**config.mk**
```make
export PLATFORM = ihp-sg13g2
export DESIGN_NAME = mul_result_pack
export DESIGN_NICKNAME = d
export VERILOG_FILES = /design/src/rtl/fp_mul_pkg.sv /design/src/rtl/rne_round.sv /design/src/rtl/mul_result_pack.sv
export SDC_FILE = /design/constraint.sdc
export NUM_CORES = 1
export LEC_CHECK = 0
export BUFFER_PORTS_ARGS = -buffer_cell sg13g2_buf_2
export CORE_AREA = 18 18 125 128
export CTS_CLUSTER_DIAMETER = 100
export DETAILED_ROUTE_END_ITERATION = 8
export DIE_AREA = 0 0 143 146
export GPL_TIMING_DRIVEN = 0
export HOLD_SLACK_MARGIN = 0.03
export MAX_ROUTING_LAYER = Metal4
export PLACE_DENSITY = 0.86
export SLEW_MARGIN = 20
export SYNTH_ARGS = -nofsm -noshare
export SYNTH_HDL_FRONTEND = slang
export SYNTH_SLANG_ARGS = --single-unit
```
**constraint.sdc**
```tcl
create_clock -name clk -period 2.38 [get_ports clk]
set_clock_uncertainty 0.2 [all_clocks]
set_input_delay 0.357 -clock clk [delete_from_list [all_inputs] [get_ports clk]]
set_output_delay 0.357 -clock clk [all_outputs]
set_load 0.005 [all_outputs]
```
**src/rtl/fp_mul_pkg.sv**
```systemverilog
// fp_mul_pkg
// Shared constants for the floating-point multiplier result stage.
//   EXP_W / FRAC_W  : IEEE-754 single-precision field widths
//   QNAN            : canonical quiet NaN returned for invalid operations
//   EXP_MAX         : all-ones exponent (infinity / NaN encoding)
//   FLAG_*          : bit positions inside the 4-bit flag vectors
//                     {invalid, overflow, zero, inexact}
package fp_mul_pkg;

   localparam int          EXP_W   = 8;
   localparam int          FRAC_W  = 23;
   localparam int          FLAG_W  = 4;
   localparam logic [31:0] QNAN    = 32'h7FC00000;
   localparam logic [7:0]  EXP_MAX = 8'hFF;

   localparam int FLAG_INVALID  = 3;
   localparam int FLAG_OVERFLOW = 2;
   localparam int FLAG_ZERO     = 1;
   localparam int FLAG_INEXACT  = 0;

endpackage

```
**src/rtl/rne_round.sv**
```systemverilog
// rne_round
// Purely combinational round-to-nearest-even of a 23-bit fraction with
// guard/round/sticky bits.
//   frac_in, exp_in          : unrounded fraction and biased exponent
//   guard, round_bit, sticky : bits below the fraction LSB
//   frac_out, exp_out        : rounded fields
//   carry_ovf                : rounded exponent reached the all-ones code
//   inexact                  : any discarded bit was set
module rne_round
   import fp_mul_pkg::*;
(
   input  logic [FRAC_W-1:0] frac_in,
   input  logic [EXP_W-1:0]  exp_in,
   input  logic              guard,
   input  logic              round_bit,
   input  logic              sticky,
   output logic [FRAC_W-1:0] frac_out,
   output logic [EXP_W-1:0]  exp_out,
   output logic              carry_ovf,
   output logic              inexact
);

   logic              round_up;
   logic [FRAC_W:0]   frac_sum;

   // A carry out of the fraction leaves the low bits zero and bumps the
   // exponent; the exponent add wraps at 8 bits by design.
   always_comb begin
      round_up  = guard & (round_bit | sticky | frac_in[0]);
      frac_sum  = {1'b0, frac_in} + {{FRAC_W{1'b0}}, round_up};
      frac_out  = frac_sum[FRAC_W] ? '0 : frac_sum[FRAC_W-1:0];
      exp_out   = exp_in + {{(EXP_W-1){1'b0}}, frac_sum[FRAC_W]};
      carry_ovf = (exp_out == EXP_MAX);
      inexact   = guard | round_bit | sticky;
   end

endmodule

```
**src/rtl/mul_result_pack.sv**
```systemverilog
// mul_result_pack
// Final two-stage pipeline of the FP multiplier: stage 1 captures the
// product fields, stage 2 rounds (RNE), applies exception priority and
// holds the packed IEEE-754 single result under valid/ready flow control.
//   clk, rst_n                      : clock, async active-low reset
//   in_valid/in_ready               : upstream handshake
//   sign_z, Ez, Mz_ext              : product sign, exponent, fraction+GRS
//   invalid_flag/overflow_flag/zero_flag : exception stage flags
//   out_valid/out_ready, result     : downstream handshake and result
//   flags_out                       : {invalid, overflow, zero, inexact}
//   sticky_flags, sticky_clr        : accumulated flags and their clear
// Optional feature macro: STICKY_FLAGS_EN enables the sticky flag register;
// without it sticky_flags reads 0 and sticky_clr is ignored.
module mul_result_pack
   import fp_mul_pkg::*;
#(
   parameter int LATENCY = 2
) (
   input  logic              clk,
   input  logic              rst_n,
   input  logic              in_valid,
   output logic              in_ready,
   input  logic              sign_z,
   input  logic [EXP_W-1:0]  Ez,
   input  logic [25:0]       Mz_ext,
   input  logic              invalid_flag,
   input  logic              overflow_flag,
   input  logic              zero_flag,
   output logic              out_valid,
   input  logic              out_ready,
   output logic [31:0]       result,
   output logic [FLAG_W-1:0] flags_out,
   output logic [FLAG_W-1:0] sticky_flags,
   input  logic              sticky_clr
);

   if (LATENCY != 2) begin : g_bad_latency
      $error("mul_result_pack only supports LATENCY == 2");
   end

   logic              s1_valid;
   logic              s1_sign;
   logic [EXP_W-1:0]  s1_ez;
   logic [25:0]       s1_mz;
   logic              s1_invalid;
   logic              s1_overflow;
   logic              s1_zero;

   logic              s2_advance;
   logic              accept;

   logic [FRAC_W-1:0] rnd_frac;
   logic [EXP_W-1:0]  rnd_exp;
   logic              rnd_carry_ovf;
   logic              rnd_inexact;

   logic [31:0]       next_result;
   logic [FLAG_W-1:0] next_flags;

   assign s2_advance = !out_valid || out_ready;
   assign in_ready   = !s1_valid || s2_advance;
   assign accept     = in_valid && in_ready;

   // Stage 1 drains into stage 2 whenever stage 2 can advance, so it only
   // stays occupied when a new beat replaces it or the output is stalled.
   always_ff @(posedge clk or negedge rst_n) begin
      if (!rst_n) begin
         s1_valid    <= 1'b0;
         s1_sign     <= 1'b0;
         s1_ez       <= '0;
         s1_mz       <= '0;
         s1_invalid  <= 1'b0;
         s1_overflow <= 1'b0;
         s1_zero     <= 1'b0;
      end else if (accept) begin
         s1_valid    <= 1'b1;
         s1_sign     <= sign_z;
         s1_ez       <= Ez;
         s1_mz       <= Mz_ext;
         s1_invalid  <= invalid_flag;
         s1_overflow <= overflow_flag;
         s1_zero     <= zero_flag;
      end else if (s2_advance) begin
         s1_valid    <= 1'b0;
      end
   end

   rne_round u_rne_round (
      .frac_in   (s1_mz[25:3]),
      .exp_in    (s1_ez),
      .guard     (s1_mz[2]),
      .round_bit (s1_mz[1]),
      .sticky    (s1_mz[0]),
      .frac_out  (rnd_frac),
      .exp_out   (rnd_exp),
      .carry_ovf (rnd_carry_ovf),
      .inexact   (rnd_inexact)
   );

   // Input exception flags pass straight into flags_out; inexact only
   // applies when the rounded value is actually what gets returned.
   always_comb begin
      next_flags                = '0;
      next_flags[FLAG_INVALID]  = s1_invalid;
      next_flags[FLAG_OVERFLOW] = s1_overflow;
      next_flags[FLAG_ZERO]     = s1_zero;
      if (s1_invalid) begin
         next_result = QNAN;
      end else if (s1_overflow) begin
         next_result = {s1_sign, EXP_MAX, {FRAC_W{1'b0}}};
      end else if (s1_zero) begin
         next_result = {s1_sign, 31'h0};
      end else if (rnd_carry_ovf) begin
         next_result                = {s1_sign, EXP_MAX, {FRAC_W{1'b0}}};
         next_flags[FLAG_OVERFLOW]  = 1'b1;
         next_flags[FLAG_INEXACT]   = rnd_inexact;
      end else begin
         next_result                = {s1_sign, rnd_exp, rnd_frac};
         next_flags[FLAG_INEXACT]   = rnd_inexact;
      end
   end

   // Stage 2 only updates when its current beat is consumed or empty,
   // which keeps result/flags_out frozen during a downstream stall.
   always_ff @(posedge clk or negedge rst_n) begin
      if (!rst_n) begin
         out_valid <= 1'b0;
         result    <= '0;
         flags_out <= '0;
      end else if (s2_advance) begin
         out_valid <= s1_valid;
         if (s1_valid) begin
            result    <= next_result;
            flags_out <= next_flags;
         end
      end
   end

`ifdef STICKY_FLAGS_EN
   logic [FLAG_W-1:0] sticky_q;

   // A clear coinciding with a handshake restarts accumulation from the
   // beat being handed over rather than dropping it.
   always_ff @(posedge clk or negedge rst_n) begin
      if (!rst_n) begin
         sticky_q <= '0;
      end else if (out_valid && out_ready) begin
         sticky_q <= sticky_clr ? flags_out : (sticky_q | flags_out);
      end else if (sticky_clr) begin
         sticky_q <= '0;
      end
   end

   assign sticky_flags = sticky_q;
`else
   logic unused_sticky_clr;

   assign unused_sticky_clr = sticky_clr;
   assign sticky_flags      = '0;
`endif

endmodule

```
==> results.py, run 1 <==
metrics = {
    "synthesis": {
        "yosys.area.top_type": "dfrbpq_1",
        "syn_avg_cell_area_um2": 20.1,
        "synth_seq_area_share_pct": 56.9,
        "synth_area_leaders": "dfrbpq_1 (57%), mux2_1 (11%), o21ai_1 (4.6%)",
        "synth_common_cells": "dfrbpq_1 (76), mux2_1 (39), nand2_1 (39)",
        "synthFlopType": "dfrbpq_1",
        "synthCells": 325,
        "ys_seq_elements": 76,
        "ys_warn_count": 1,
        "synthMostInstantiatedCell": "dfrbpq_1",
        "netlist_area_um2": 6550,
        "synthDistinctLibCells": 32,
        "yosysTopAreaCellShare_pct": 56.9,
    },
    "pwr": {
        "p_sw_share_pct": 18.4,
        "peakVddDrop_uv": 6910,
        "p_switching_mw": 0.610,
        "seqPwrFrac_pct": 61.9,
        "power_frac_clock_pct": 25.2,
        "p_comb_share_pct": 12.9,
        "leakage_nw": 241,
        "p_per_area_nw_per_um2": 389,
        "p_int_mw": 2.70,
    },
    "sta": {
        "tightest_slew_ns": 0.388,
        "setup_viol": 0,
        "rsz0062_at_grt": "false",
        "fmax_ghz": 0.498,
        "finalWorstSetupSlack_ns": 0.371,
        "relSlewSlack_pct": 84.5,
        "drv_fanout": 1,
        "fin_crit_ns": 2.01,
        "fin_tns_setup_ns": 0,
        "post-route-period-util_pct": 84.4,
        "finalHoldViolCount": 0,
        "report.final.slew_viol_count": 0,
    },
    "floorplanning": {
        "die_w_um": 143,
        "die_h_um": 146,
        "die-area_um2": 20900,
        "num_rows": 28,
        "io_pins": 85,
        "tap_cells": 0,
        "start_util_pct": 58.1,
        "core-area_um2": 11300,
    },
    "clocking": {
        "htree_levels": 4,
        "cts_inserted_buffers": 17,
        "cts_sinks": 76,
        "clock-root-buffer": "buf_4",
        "worstSkewPairLatency_ns": 0.33,
        "clk_pin_slew_ns": 0.03,
        "cts.repair.resized": 0,
        "tritoncts": "done",
        "ctsLongestPathBuffers": 2,
    },
    "final_layout": {
        "final_nets": 533,
        "drive_gt1_share_pct": 22.2,
        "final_cells": 492,
        "final_util_pct": 75.5,
        "synthToLayoutAreaGrowth_pct": 30.1,
        "antenna_cells": 0,
    },
    "routing": {
        "wire_per_inst_um": 27.7,
        "drt-total-wl_um": 13600,
        "drc": 0,
        "viasPerCell": 6.04,
        "ant_nets": 0,
        "first_iter_violations": 199,
        "first_pass_iters": 4,
        "num_vias": 2973,
    },
    "status": {
        "violations": "fanout limit",
        "status": "finished, violations left",
    },
    "worst_setup_path": {
        "cp_max_fo": 8,
        "reg2reg_from": "s1_mz[2]$_DFFE_PN0P_",
        "regToRegSetupSlack_ns": 0.37,
        "r2r-end": "result[20]$_DFFE_PN0P_",
        "r2r_cells": 9,
        "path_class": "register to register",
        "crit_path_start_kind": "register",
        "critPathArrivalTime_ns": 2.00,
        "worst_setup_path_end_kind": "register",
        "cp_data_required_time_ns": 2.37,
    },
    "placement": {
        "pre_cts_ws_ns": 0.326,
        "dp_cells": 432,
        "io_buffers": 79,
        "dp_hpwl_um": 10400,
        "place_congestion": 0.640,
    },
    "global_routing": {
        "grt_start_max_net_pins": 17,
        "grt_first_pass_wirelength_um": 21400,
        "gr-total-overflow": 0,
        "grt_usage_pct": 12.7,
        "grt_pass1_vias": 3159,
        "antenna_found_initial": 0,
    },
    "min_path": {
        "min-delay-path-class": "register to register",
        "hp-start": "result[17]$_DFFE_PN0P_",
        "hold_end": "result[17]$_DFFE_PN0P_",
        "holdPathStages": 2,
    },
    "job": {
        "drv_cap": 0,
    },
}
[power by group through the flow]
stage / sequential [mW] / combinational [mW] / clock [mW]
finish: 2.05 / 0.428 / 0.834
floorplan: 2.04 / 0.213 / 0
global route: 2.07 / 0.472 / 0.901
detailed placement: 2.06 / 0.388 / 0
global placement: 2.06 / 0.357 / 0
CTS: 2.05 / 0.430 / 0.852
[flip-flops by register name, indices dropped and copies added (netlist names)]
name         cells
flags_out        4
out_valid        1
result          32
s1_ez            8
s1_invalid       1
s1_mz           26
s1_overflow      1
s1_sign          1
s1_valid         1
s1_zero          1
[per-layer routing]
layer	track usage [%]	vias up	routed length [µm]	share of wire, %
Metal5	-	-	0	0
Metal4	0	0	501	3.7
Metal3	14.0	78	5750	42
Metal2	23.6	1360	7360	54
Metal1	-	1535	-	-
[cells in the final DEF, fill, tap and decap left out, types with 5 or more instances in the layout]
| cell | instances |
|---|---|
| buf_2 | 84 |
| nand4_1 | 13 |
| buf_8 | 19 |
| inv_1 | 9 |
| xnor2_1 | 5 |
| buf_1 | 34 |
| nand3_1 | 12 |
| mux2_1 | 39 |
| xor2_1 | 18 |
| nand2_1 | 39 |
| nand2b_1 | 7 |
| and2_1 | 7 |
| dfrbpq_1 | 76 |
| nor2_1 | 11 |
| o21ai_1 | 33 |
| a21oi_1 | 6 |
| and4_1 | 8 |
| dlygate4sd3_1 | 39 |
[metrics by stage]
step / power (mW) / cell area (µm²) / hold WS (ns)
final: 3.31 / 8520 / 0.0793
after global routing: 3.44 / 8520 / 0.0564
after CTS: 3.33 / 8520 / 0.0622
after detailed placement: 2.45 / 7470 / 0.0749
after global placement: 2.41 / 7290 / 0.0703
after floorplan: 2.25 / 6570 / 0.0699
[area by class of cell]
type / instances / area, µm²
Sequential cell: 76 / 3720
Clock buffer: 17 / 392
Tie cell: 4 / 29.0
Inverter: 5 / 27.2
Fill cell: 466 / 2760
Clock inverter: 4 / 21.8
Buffer: 18 / 196
Timing Repair Buffer: 143 / 1530
Multi-Input combinational cell: 225 / 2590
[how the worst max path moves through the flow]
stage          slack [ns]  depth (start not counted)                   from                      to
5_1_grt              0.22                          9   s1_mz[2]$_DFFE_PN0P_  result[20]$_DFFE_PN0P_
3_5_place_dp         0.33                          9              out_ready   s1_mz[19]$_DFFE_PN0P_
3_3_place_gp         0.68                          1                  rst_n  result[19]$_DFFE_PN0P_
4_1_cts              0.38                          9   s1_mz[2]$_DFFE_PN0P_   result[9]$_DFFE_PN0P_
2_1_floorplan        0.92                          7  s1_mz[14]$_DFFE_PN0P_  result[12]$_DFFE_PN0P_
6_report             0.37                          9   s1_mz[2]$_DFFE_PN0P_  result[20]$_DFFE_PN0P_
[logic make-up (layout without fill, tap and decap cells)]
family	Yosys count	after routing	share of synthesized area, %
simple gates	117	117	16.9
flops	76	76	56.9
compound gates	45	45	6.51
mux	40	40	11.1
xor+xnor	23	23	5.10
buf+inv	23	187	3.41
other cells	1	4	0.111
[what timing repair did]
item,in CTS,in global routing
hold endpoints to repair,39,0
setup buffers,0,0
hold buffers,39,0
[critical path: stages (launching register included)]
cell	delay, ns
dfrbpq_1	0.25
nand4_1	0.22
nor3_2	0.20
buf_8	0.13
buf_1	0.18
buf_2	0.14
buf_1	0.19
nand3_1	0.13
xor2_1	0.12
o21ai_1	0.10
No activity file was read; power rests on OpenSTA's default activity.
==> run 2: changes to the inputs <==
- ABC_AREA: default -> 1
- CORE_AREA: 18 18 125 128 -> 18 18 136 139
- DIE_AREA: 0 0 143 146 -> 0 0 154 157
- PLACE_DENSITY: 0.86 -> 0.76
- clock period: 2.38 -> 1.79 ns (I/O delays scaled with it)
==> run 2 against run 1 <==
Against the previous run:
- the run ends with fanout limit, setup timing unresolved
- routed wire length increased by 35%
- critical path depth increased by 20
- global-route usage increased by 1.9 points
- critical endpoint is now result[10]$_DFFE_PN0P_
- count of clock-buffer cells in the layout increased by 11
- largest cell class unchanged
- cell count increased by 46%
- non-clock buffer count increased by 135
- synthesized area increased by 0.94%
- first-iteration DRC count increased by 130%
- hold slack improved by 0.014 ns
- critical path type unchanged
- register-to-register slack got worse by 1.4 ns
==> results.py, run 2 <==
metrics = {
    "sta": {
        "drv_fanout": 1,
        "finalHoldViolCount": 0,
        "post-route-period-util_pct": 157,
        "tightest_slew_ns": 0.261,
        "relSlewSlack_pct": 89.6,
        "setup_viol": 32,
        "fin_crit_ns": 2.81,
        "rsz0062_at_grt": "true",
        "finalWorstSetupSlack_ns": -1.02,
        "report.final.slew_viol_count": 0,
        "fmax_ghz": 0.356,
    },
    "floorplanning": {
        "die_h_um": 157,
        "die_w_um": 154,
        "tap_cells": 0,
        "num_rows": 31,
        "core-area_um2": 13800,
        "die-area_um2": 24200,
        "io_pins": 85,
        "start_util_pct": 48.0,
    },
    "synthesis": {
        "synth_seq_area_share_pct": 56.3,
        "yosys.area.top_type": "dfrbpq_1",
        "synth_common_cells": "dfrbpq_1 (76), nand2_1 (64), nor2_1 (54)",
        "syn_avg_cell_area_um2": 16.2,
        "ys_seq_elements": 76,
        "synthDistinctLibCells": 23,
        "yosysTopAreaCellShare_pct": 56.3,
        "synthFlopType": "dfrbpq_1",
        "synthCells": 407,
        "netlist_area_um2": 6610,
        "synth_area_leaders": "dfrbpq_1 (56%), nand2_1 (7.0%), nor2_1 (5.9%)",
        "ys_warn_count": 1,
        "synthMostInstantiatedCell": "dfrbpq_1",
    },
    "global_routing": {
        "grt_first_pass_wirelength_um": 27700,
        "grt_pass1_vias": 4109,
        "grt_usage_pct": 14.5,
        "antenna_found_initial": 0,
        "gr-total-overflow": 0,
        "grt_start_max_net_pins": 17,
    },
    "worst_setup_path": {
        "worst_path_max_delay_cell": "dfrbpq_2",
        "cp_max_fo": 3,
        "regToRegSetupSlack_ns": -1.02,
        "path_class": "register to register",
        "r2r_cells": 29,
        "reg2reg_from": "s1_mz[3]$_DFFE_PN0P_",
        "cp_data_required_time_ns": 1.81,
        "crit_path_start_kind": "register",
        "r2r-end": "result[10]$_DFFE_PN0P_",
        "cpPeakStageDelay_ns": 0.20,
        "critPathArrivalTime_ns": 2.83,
        "worst_setup_path_end_kind": "register",
        "cp_common_cell": "buf_1",
    },
    "routing": {
        "wire_per_inst_um": 25.6,
        "drt-total-wl_um": 18400,
        "dr_wl_metal4_um": 2080,
        "metal2_length_um": 9320,
        "ant_nets": 0,
        "first_pass_iters": 5,
        "num_vias": 4087,
        "first_iter_violations": 459,
        "wl_metal3_um": 6980,
        "drc": 0,
        "viasPerCell": 5.70,
    },
    "min_path": {
        "hp-start": "result[0]$_DFFE_PN0P_",
        "hold_end": "result[0]$_DFFE_PN0P_",
        "holdPathStages": 2,
        "min-delay-path-class": "register to register",
    },
    "clocking": {
        "tritoncts": "done",
        "cts_sinks": 76,
        "ctsLongestPathBuffers": 2,
        "htree_levels": 4,
        "cts_inserted_buffers": 17,
        "clock-root-buffer": "buf_4",
        "clk_pin_slew_ns": 0.04,
        "worstSkewPairLatency_ns": 0.34,
    },
    "pwr": {
        "p_per_area_nw_per_um2": 474,
        "peakVddDrop_uv": 5810,
        "leakage_nw": 329,
        "report.power.total_mw": 4.68,
    },
    "placement": {
        "place_congestion": 0.594,
        "io_buffers": 79,
        "pre_cts_ws_ns": -1.26,
        "placed_cell_area_um2": 7580,
        "dp_hpwl_um": 10800,
    },
    "final_layout": {
        "largest_reg_flops": 32,
        "top_register": "result",
        "final_cell_mix": "buf_1 (159), buf_2 (96), dfrbpq_1 (72)",
        "final_common_cell": "buf_1",
        "antenna_cells": 0,
        "drive_gt1_share_pct": 21.2,
        "top_regs": "result x32, s1_mz x26, s1_ez x8",
        "synthToLayoutAreaGrowth_pct": 49.1,
        "stdcell_area_um2": 9850,
        "final_util_pct": 71.5,
        "final_nets": 747,
    },
    "status": {
        "violations": "fanout limit, setup timing",
        "status": "finished, violations left",
    },
    "job": {
        "drv_cap": 0,
    },
}
[run 2: metrics by stage]
step | cells | setup TNS, ns | hold slack (ns)
floorplan | 410 | -13.72 | 0.0688
global placement | 489 | -28.02 | 0.0753
detailed placement | 519 | -32.66 | 0.0824
CTS | 711 | -23.02 | 0.0922
global route | 717 | -33.06 | 0.108
finish | 717 | -27.03 | 0.0936
[run 2: what timing repair did]
| action | CTS | global route |
|---|---|---|
| hold buffers | 39 | 0 |
| setup buffers | 137 | 28 |
| endpoints found under the setup margin | 32 | 42 |
| pin swaps | 31 | 25 |
| resized for setup | 18 | 26 |
| endpoints found under the hold margin | 40 | 0 |
[run 2: cell families after synthesis]
logic type	share of synthesized area (%)
flip-flops	56.3
AO/OA/AOI/OAI	6.70
buffers and inverters	7.05
other	0.110
AND/OR/NAND/NOR	24.3
XOR/XNOR	1.32
multiplexers	4.14
[run 2: routing by layer]
metal	part of all wire [%]	track usage [%]
Metal3	38	13.8
Metal4	11	2.12
Metal2	51	27.9
Metal5	0	-
[run 2: area by class of cell]
class	count	area, µm²
tie cells	4	29.0
inverters	46	256
flip-flops and latches	76	3730
clock inverters	4	21.8
fillers	593	3930
plain buffers	21	216
repair buffers	275	2660
multi-input cells	263	2470
clock buffers	28	472
[run 2: worst max path at each step]
stage	from	end	slack [ns]	cells after the start
5_1_grt	s1_mz[4]$_DFFE_PN0P_	result[10]$_DFFE_PN0P_	-1.17	29
3_3_place_gp	s1_mz[3]$_DFFE_PN0P_	result[11]$_DFFE_PN0P_	-1.02	15
3_5_place_dp	s1_mz[3]$_DFFE_PN0P_	result[12]$_DFFE_PN0P_	-1.26	16
4_1_cts	s1_mz[3]$_DFFE_PN0P_	result[12]$_DFFE_PN0P_	-0.82	17
2_1_floorplan	s1_mz[2]$_DFFE_PN0P_	result[3]$_DFFE_PN0P_	-0.53	15
6_report	s1_mz[3]$_DFFE_PN0P_	result[10]$_DFFE_PN0P_	-1.02	29
[run 2: critical path, delay by kind of cell (launching register included)]
kind                   cells  cell delay (ns)
buffers and inverters     20             1.54
flip-flops                 1             0.20
AND/OR/NAND/NOR            9             0.77
[run 2: power breakdown]
group	switching (mW)	internal (mW)
Clock	0.501	0.750
Sequential	0.116	2.57
Combinational	0.383	0.351
Total	1.00	3.68
==> run 3: changes to the inputs <==
- BUFFER_PORTS_ARGS: -buffer_cell sg13g2_buf_2 -> default
- CORE_AREA: 18 18 136 139 -> 18 18 128 131
- DIE_AREA: 0 0 154 157 -> 0 0 146 149
- DONT_BUFFER_PORTS: default -> 1
- PLACE_DENSITY: 0.76 -> 0.77
==> run 3 against run 2 <==
Against the previous run:
- the flow still finishes with violations (fanout limit, setup timing)
- worst setup slack better by 0.19 ns
- via count down 15%
- sequential power about the same
- largest power group unchanged
==> results.py, run 3 (synthesis gave the netlist of run 2 again) <==
metrics = {
    "min_path": {
        "holdPathStages": 2,
        "min-delay-path-class": "register to register",
        "hp-start": "s1_mz[0]$_DFFE_PN0P_",
        "hold_end": "s1_mz[0]$_DFFE_PN0P_",
    },
    "status": {
        "status": "finished, violations left",
        "violations": "fanout limit, setup timing",
    },
    "global_routing": {
        "grt-busiest-layer": "Metal2",
        "gr-total-overflow": 0,
        "grt_usage_pct": 13.9,
        "antenna_found_initial": 0,
        "grt_first_pass_wirelength_um": 23900,
        "grt_pass1_vias": 3622,
        "globalRoutemetal2Util_pct": 25.7,
        "use_metal3_pct": 14.8,
        "grt_use_metal4_pct": 0.942,
        "grt_start_max_net_pins": 77,
    },
    "sta": {
        "report.final.slew_viol_count": 0,
        "relSlewSlack_pct": 90.6,
        "finalHoldViolCount": 0,
        "fin_crit_ns": 2.61,
        "finalWorstSetupSlack_ns": -0.822,
        "fmax_ghz": 0.383,
        "setup_viol": 32,
        "fin_tns_setup_ns": -22.77,
        "post-route-period-util_pct": 146,
        "drv_fanout": 1,
        "rsz0062_at_grt": "true",
        "tightest_slew_ns": 0.235,
    },
    "final_layout": {
        "final_cell_mix": "buf_1 (129), dfrbpq_1 (74), nand2_1 (62)",
        "final_common_cell": "buf_1",
        "top_register": "result",
        "drive_gt1_share_pct": 9.85,
        "final_nets": 629,
        "fillers": 507,
        "top_regs": "result x32, s1_mz x26, s1_ez x8",
        "stdcell_area_um2": 8800,
        "antenna_cells": 0,
        "synthToLayoutAreaGrowth_pct": 33.1,
        "largest_reg_flops": 32,
    },
    "clocking": {
        "clock-root-buffer": "buf_4",
        "ctsLongestPathBuffers": 2,
        "clk_pin_slew_ns": 0.03,
        "htree_levels": 4,
        "worstSkewPairLatency_ns": 0.34,
        "tritoncts": "done",
        "cts_inserted_buffers": 17,
        "cts_sinks": 76,
    },
    "placement": {
        "pre_cts_ws_ns": -1.29,
        "placed_cell_area_um2": 6760,
        "place_congestion": 0.645,
        "io_buffers": 0,
        "dp_hpwl_um": 9710,
    },
    "routing": {
        "drc": 0,
        "viasPerCell": 5.82,
        "first_iter_violations": 241,
        "num_vias": 3489,
        "drt-total-wl_um": 15300,
        "ant_nets": 0,
        "wire_per_inst_um": 25.5,
        "first_pass_iters": 5,
    },
    "job": {
        "drv_cap": 0,
    },
    "worst_setup_path": {
        "path_class": "register to register",
        "cp_max_fo": 8,
        "startpoint": "s1_mz[4]$_DFFE_PN0P_",
        "r2r-end": "result[5]$_DFFE_PN0P_",
        "crit_path_start_kind": "register",
        "reg2reg_from": "s1_mz[4]$_DFFE_PN0P_",
        "r2r_cells": 20,
        "cp_data_required_time_ns": 1.81,
        "regToRegSetupSlack_ns": -0.82,
        "critPathArrivalTime_ns": 2.63,
        "worst_setup_path_end_kind": "register",
    },
    "pwr": {
        "leakage_nw": 268,
        "p_per_area_nw_per_um2": 513,
        "peakVddDrop_uv": 9330,
    },
    "floorplanning": {
        "die_h_um": 149,
        "num_rows": 29,
        "start_util_pct": 55.1,
        "tap_cells": 0,
        "io_pins": 85,
        "die-area_um2": 21800,
        "die_w_um": 146,
        "core-area_um2": 12000,
    },
}
-- run 3: changes by cell type in the layout (fill, tap and decap cells not counted), sizes merged --
cell,delta
dlygate4sd3,+1
buf,-119
-- run 3: how the worst max path moves through the flow --
stage                     cells past startpoint                      to
final                                        20   result[5]$_DFFE_PN0P_
after global routing                         20  result[20]$_DFFE_PN0P_
after CTS                                    19  result[17]$_DFFE_PN0P_
after detailed placement                     16  result[17]$_DFFE_PN0P_
after global placement                       15   result[3]$_DFFE_PN0P_
after floorplan                              15   result[3]$_DFFE_PN0P_
-- run 3: what timing repair did --
item                                    CTS  global route
pin swaps                                26            25
hold buffers                             40             0
resized for setup                        23             6
hold endpoints to repair                116             0
setup buffers                           105            17
cloned                                    0             0
endpoints found under the setup margin   32            41
-- run 3: layer usage --
metal / wire (µm) / share of wire, %
Metal5: 0 / 0
Metal4: 988 / 6.5
Metal3: 6460 / 42
Metal2: 7850 / 51
-- run 3: area by class of cell --
class | instances | area, µm² | area share (%)
buffer | 21 | 216 | 2.45
clock buffer | 28 | 472 | 5.36
clock inverter | 4 | 21.8 | 0.247
inverter | 46 | 252 | 2.87
multi-input combinational | 263 | 2470 | 28.1
sequential | 76 | 3730 | 42.4
tie | 4 | 29.0 | 0.330
timing repair buffer | 157 | 1610 | 18.3
-- run 3: power breakdown --
group          total [mW]  switching [mW]  internal [mW]
logic               0.593           0.322          0.272
clock network        1.22           0.466          0.749
registers            2.71           0.132           2.57
total                4.51           0.920           3.59
-- run 3: through the flow --
stage | hold slack, ns | instances | power, mW | util [%]
2_1_floorplan | 0.0688 | 410 | 2.98 | -
3_3_place_gp | 0.0782 | 410 | 3.09 | 55.4
3_5_place_dp | 0.0872 | 427 | 3.14 | 56.4
4_1_cts | 0.0676 | 592 | 4.50 | 72.8
5_1_grt | 0.107 | 599 | 4.69 | 73.4
6_report | 0.0977 | 599 | 4.51 | 73.4
-- run 3: critical path, cell delays in order, from the launching register on --
cell	delay, ns
dfrbpq_1	0.19
nand3_1	0.14
nor3_2	0.12
buf_1	0.10
nand4_1	0.10
buf_2	0.12
nor3_2	0.09
nand4_1	0.16
nor3_2	0.13
nand4_1	0.11
buf_2	0.12
buf_1	0.10
xnor2_1	0.11
nand3_1	0.11
nor2_1	0.08
nor2b_2	0.13
nand2_2	0.11
buf_8	0.11
buf_16	0.07
nand3_1	0.04
nand2_1	0.05
